File: config.mk
export PLATFORM = asap7
export DESIGN_NAME = reg_file_sb
export DESIGN_NICKNAME = d
export VERILOG_FILES = /design/src/rtl/reg_file_sb.sv
export SDC_FILE = /design/constraint.sdc
export NUM_CORES = 1
export LEC_CHECK = 0
export ABC_AREA = 0
export BUFFER_PORTS_ARGS = -buffer_cell BUFx4_ASAP7_75t_R
export CORE_MARGIN = 1
export CORE_UTILIZATION = 62
export CORNER = BC
export CTS_BUF_LIST = BUFx2_ASAP7_75t_R
export DETAILED_ROUTE_END_ITERATION = 10
export GPL_TIMING_DRIVEN = 1
export PLACE_DENSITY = 0.83
export SYNTH_ARGS = -nofsm -noshare
export SYNTH_HDL_FRONTEND = slang
export SYNTH_SLANG_ARGS = --single-unit
File: constraint.sdc
# times in ps, capacitances in fF
create_clock -name clk -period 230 [get_ports clk]
set_input_delay 46 -clock clk [delete_from_list [all_inputs] [get_ports clk]]
set_output_delay 46 -clock clk [all_outputs]
set_load 5 [all_outputs]
File: src/rtl/reg_file_sb.sv
// Register file with a per-register pending-write scoreboard for the LC-3b pipeline.
// Optional same-cycle writeback-to-read bypass is enabled by defining REG_FILE_BYPASS_EN.
module reg_file_sb #(
  parameter int DATA_W   = 16,
  parameter int NUM_REGS = 8,
  parameter int ADDR_W   = 3,
  parameter int PEND_W   = 2
) (
  input  logic              clk,
  input  logic              reset,
  input  logic [ADDR_W-1:0] rd_addr1,
  input  logic [ADDR_W-1:0] rd_addr2,
  output logic [DATA_W-1:0] rd_data1,
  output logic [DATA_W-1:0] rd_data2,
  output logic              rd_busy1,
  output logic              rd_busy2,
  input  logic              issue_valid,
  input  logic [ADDR_W-1:0] issue_dr,
  output logic              issue_stall,
  input  logic              we,
  input  logic [ADDR_W-1:0] wr_addr,
  input  logic [DATA_W-1:0] wr_data,
  output logic              wr_err
);

  localparam logic [PEND_W-1:0] PEND_MAX = '1;
  localparam logic [PEND_W-1:0] PEND_ONE = PEND_W'(1);

  logic [DATA_W-1:0] mem  [NUM_REGS];
  logic [PEND_W-1:0] pend [NUM_REGS];

  logic [PEND_W-1:0] pend_issue;
  logic [PEND_W-1:0] pend_wr;
  logic [PEND_W-1:0] pend_rd1;
  logic [PEND_W-1:0] pend_rd2;
  logic              issue_wb_same;
  logic              issue_acc;
  logic [NUM_REGS-1:0] pend_inc;
  logic [NUM_REGS-1:0] pend_wb;

  assign pend_issue = pend[issue_dr];
  assign pend_wr    = pend[wr_addr];
  assign pend_rd1   = pend[rd_addr1];
  assign pend_rd2   = pend[rd_addr2];

  // A full counter can still take a reservation if a retiring writeback frees a slot this cycle.
  assign issue_wb_same = we && (wr_addr == issue_dr);
  assign issue_stall   = issue_valid && (pend_issue == PEND_MAX)
                         && !(issue_wb_same && (pend_issue != '0));
  assign issue_acc     = issue_valid && !issue_stall;

  always_comb begin
    pend_inc = '0;
    pend_wb  = '0;
    for (int i = 0; i < NUM_REGS; i++) begin
      pend_inc[i] = issue_acc && (issue_dr == ADDR_W'(i));
      pend_wb[i]  = we && (wr_addr == ADDR_W'(i));
    end
  end

  always_ff @(posedge clk) begin
    if (reset) begin
      for (int i = 0; i < NUM_REGS; i++) begin
        mem[i]  <= '0;
        pend[i] <= '0;
      end
      wr_err <= 1'b0;
    end else begin
      if (we) begin
        mem[wr_addr] <= wr_data;
      end
      wr_err <= we && (pend_wr == '0);
      // Issue and writeback to the same register cancel out and hold the count.
      for (int i = 0; i < NUM_REGS; i++) begin
        if (pend_inc[i] && !pend_wb[i]) begin
          if (pend[i] != PEND_MAX) begin
            pend[i] <= pend[i] + PEND_ONE;
          end
        end else if (pend_wb[i] && !pend_inc[i]) begin
          if (pend[i] != '0) begin
            pend[i] <= pend[i] - PEND_ONE;
          end
        end
      end
    end
  end

`ifdef REG_FILE_BYPASS_EN
  logic byp1;
  logic byp2;

  always_comb begin
    byp1     = we && (wr_addr == rd_addr1);
    byp2     = we && (wr_addr == rd_addr2);
    rd_data1 = byp1 ? wr_data : mem[rd_addr1];
    rd_data2 = byp2 ? wr_data : mem[rd_addr2];
    // The last outstanding write retiring now clears busy, unless a new reservation lands too.
    rd_busy1 = (pend_rd1 != '0)
               && !(byp1 && (pend_rd1 == PEND_ONE) && !(issue_acc && (issue_dr == rd_addr1)));
    rd_busy2 = (pend_rd2 != '0)
               && !(byp2 && (pend_rd2 == PEND_ONE) && !(issue_acc && (issue_dr == rd_addr2)));
  end
`else
  assign rd_data1 = mem[rd_addr1];
  assign rd_data2 = mem[rd_addr2];
  assign rd_busy1 = (pend_rd1 != '0);
  assign rd_busy2 = (pend_rd2 != '0);
`endif

endmodule
# --- Word level (Yosys, flattened, before mapping) ---
# Memory sizes are Yosys's and may differ from the RTL's.
# Index checks and enable logic that the tools add are counted.
totals:
  regBits: 1
  ram_bits: 144
  inputBits: 32
  output_inout_bits: 36
  word_cells: 226
  mem_count: 2
classes:
  add_sub_neg: 16
  eq_ne: 24
  mux: 96
  bitwise: 16
  reduce_logical: 71
memory_table:
  columns: ["name", "depth", "width", "read_ports", "rd_clocked_by_memory_dff", "write_ports", "line", "text"]
  rows:
  - ["mem", 8, 16, 2, 0, 8, "29", "logic [DATA_W-1:0] mem [NUM_REGS];"]
  - ["pend", 8, 2, 12, 0, 8, "30", "logic [PEND_W-1:0] pend [NUM_REGS];"]
op_table:
  columns: ["operator", "count"]
  rows:
  - ["2-to-1 mux 1 bit", 78]
  - ["logical AND 1 bit", 38]
  - ["2-to-1 mux 2 bit", 16]
  - ["== test 3 bit, second input constant", 8]
  - ["nonzero test 2 bit", 11]
  - ["zero test 1 bit", 18]
  - ["adder 2 x 1 -> 2 bit, second input constant", 8]
  - ["2-to-1 mux 16 bit", 1]
  - ["inequality test 2 bit, second input constant", 8]
  - ["bitwise OR 1 bit", 16]
  - ["OR reduction 16 bit", 1]
  - ["subtractor 2 x 1 -> 2 bit, second input constant", 8]
  - ["== test 3 x 2 -> 1 bit, second input constant", 4]
  - ["== test 3 x 1 -> 1 bit, second input constant", 2]
  - ["zero test 3 bit", 2]
  - ["== test 3 bit", 1]
  - ["2-to-1 mux 3 bit", 1]
  - ["== test 2 bit, second input constant", 1]
  - ["zero test 2 bit", 1]

# --- Longest topological paths before layout ---
logic_depth:
  word_depth: 15
  depth_mapped: 8
  depth_no_buf: 6

# --- Worst setup path before layout ---
# OpenSTA, ideal clock, no wires.
synth_timing:
  kind: "in2reg"
  from: "in wr_addr[0]"
  to: "mem pend[5][0]"
  setup_ps: 7.1
  t_arrival_ps: 216.6
  required_time_ps: 222.9
  setup_slack_ps: 6.4
  stages: 7
  path_buffers: 1
  cell_sequence: "BUFx6f > XOR2x2 > OR4x1 > AND5x1 > OR5x1 > AO32x1 > AO21x2"
synth_lines:
  columns: ["item", "line", "text"]
  rows:
  - ["from (decl)", "21", "input logic [ADDR_W-1:0] wr_addr,"]
  - ["to (decl)", "30", null]

==> out/metrics.csv <==
metric;value;unit
grt-ovfl-total;0;
postSynth.asyncResetShare;0;%
cts-root-buf;BUFx2;
slew_headroom;79.6;%
ioPinCount;68;
grt_pass1_vias;9703;
yosysMostFrequentCell;DFFHQNx1;
critPathKind;reg -> out;
grt_first_pass_wirelength;5100;um
ys_seq_area_share;32.3;%
dpl.hpwl;2320;um
io_buffers;67;
ir_worst_vdd;4460;uV
cts_max_level;4;
post-place-cells;1266;
gp_congestion;0.598;
ant_nets;0;
fillCellCount;1034;
grt_setup_unrepaired;yes;
ys_top_cells_by_area;DFFHQNx1 (32%), OA211x2 (12%), NAND2x1 (9.0%);
end_kind;output pin;
initial_core_util;63.2;%
die_w;16.5;um
crit_buf_inv;1;
top_layer_used;M5;
multi_input_area;74.9;um^2
crit_path_top_delay_cell;DFFHQNx2;
power.total;0.00206;W
arrival;212;ps
p_leak;103;nW
dr_wl_m4;564;um
synth_common_cells;DFFHQNx1 (145), OA211x2 (139), INVx1 (137);
drive_gt1_share;37.0;%
critPathTopFamily;simple AND/OR/NAND/NOR gates;
synth_cell_types;36;
final_cell_area;151;um^2
die-area;273;um^2
clk_pin_slew;31;ps
skew;5.47;ps
diodes;0;
ctsLongestPathBuffers;2;
worst_pin_slew;65.2;ps
cts_tree;done;
cp.required;184;ps
synth_area_per_cell;0.119;um^2
switching_share;32.8;%
yosys.area.top_type_share;32.3;%
pwr-share-clk;25.6;%
cts_buffers;17;
core;207;um^2
num_rows;53;
synth_flop_cell;DFFHQNx1;
vias;11141;
max_cap_violations;0;
syn_inst;1097;
p_comb_share;26.0;%
min_period;258;ps
max_freq;3870;MHz
areaGrowthSynthToFinish;15.3;%
synth-seq-cells;145;
cp_slowest_stage_delay;58;ps
drc_errors;0;
power_density;13700;mW/mm^2
wl_m2;1070;um
hold_viol_final;0;
via_per_inst;8.32;
grt_max_degree;37;
cp_max_fo;4;
power.internal;0.00139;W
yosys.area.top_type;DFFHQNx1;
finalCritPeriodShare;112;%
nNetsFinal;1252;
clock_sinks;145;
yosys_warnings;1;
syn_nets;1129;
dr_wl_m3;1690;um
synth.cell_area;131;um^2
violations;negative setup slack;
regArea;42.3;um^2
globalRouteTotalUtil;15.1;%
hold_ws;4.24;ps
initialDrtViolationCount;319;
worstHoldPathType;in -> reg;
maxSlewViolCount;0;
switchingPower;0.000676;W
start_kind;flip-flop;
totalWireLength;3390;um
cp_cell_sequence;NOR3x1 > AOI211x1 > OR5x1 > NAND2x1 > BUFx6f;
die_y;16.5;um
dpl_cell_area;143;um^2
setup_viol;35;
outcome;complete, but fails checks;
dr.pass1.iters;4;
clk_latency;62;ps
finalNonFillerCells;1339;
fin_ws;-28.4;ps
seqPwrFrac;48.4;%
detail_route.wl_per_cell;2.53;um
## kinds of logic after synthesis
group,after synthesis,share of synthesized area (%)
compound gates,410,35.9
simple gates,296,20.3
buf+inv,238,10.5
flops,145,32.3
xor+xnor,8,0.992
## metrics by stage
stage	util (%)	TNS, ps	setup WS, ps
final	72.8	-468	-28.4
after global routing	72.8	-757	-36.7
after CTS	72.5	-493	-27.9
after detailed placement	68.9	-323	-11.6
after global placement	68.9	-282	-11.7
after floorplan	-	0	6.37
## worst register-to-register path: cells and delay by family (launching register included)
kind            cells  stage delay, ps
simple gates        3              87
compound gates      3              60
flops               1              56
buf+inv             1              18
## power by group through the flow
stage               clock, W  sequential, W  combinational [W]
CTS                 0.000527       0.000997           0.000529
global route        0.000554       0.000999           0.000551
finish              0.000529       0.000997           0.000536
global placement           0        0.00103           0.000492
detailed placement         0        0.00104           0.000495
floorplan                  0        0.00103           0.000360
## per-layer routing
metal | global-route usage, % | vias to the layer above
M1 | - | 4150
M5 | 2.69 | 0
M2 | 34.9 | 5931
M4 | 3.83 | 66
M7 | 0 | -
M3 | 31.5 | 994
M6 | 0 | 0
## state kept, by name (all words and copies together), names as in the netlist
register / cells
mem: 128
pend: 16
wr_err: 1
## final timing paths
kind                            start                        to  slack [ps]  cells after the start
max          pend[2][1]$_SDFFCE_PN0P_               issue_stall         -28                      5
max reg2reg  pend[2][0]$_SDFFCE_PN0P_      pend[5][0]$_DFFE_PP_          11                      7
min reg2reg  mem[3][14]$_SDFFCE_PN0P_  mem[3][14]$_SDFFCE_PN0P_          47                      2
min                       wr_data[13]  mem[2][13]$_SDFFCE_PN0P_           4                      2
## cells in the final DEF, fill, tap and decap left out, types with 32 or more instances in the layout
cell and instances:
DFFHQNx1 141, OA211x2 139, INVx1 137, NAND2x1 133, BUFx3 115, AO21x1 96, AO22x1 55, BUFx6f 52
NOR2x1 51, AO32x1 51, OR3x1 40, OA21x2 37, BUFx4 32
## layout make-up
cell class              count  share of cell area [%]
clock inverters            13                   0.851
flip-flops and latches    145                    28.1
clock buffers              19                   0.919
multi-input cells         714                    49.7
well taps                 106                    2.05
inverters                 137                    3.98
repair buffers            205                    14.4
## what timing repair did
| item | CTS | global route |
|---|---|---|
| setup endpoints to repair | 35 | 35 |
| endpoints found under the hold margin | 0 | 8 |
| resized for setup | 77 | 0 |
| setup buffers | 33 | 3 |
| cloned | 0 | 0 |
| pin swaps | 77 | 20 |
| hold buffers | 0 | 5 |
Power figures use the tool's default switching activity.
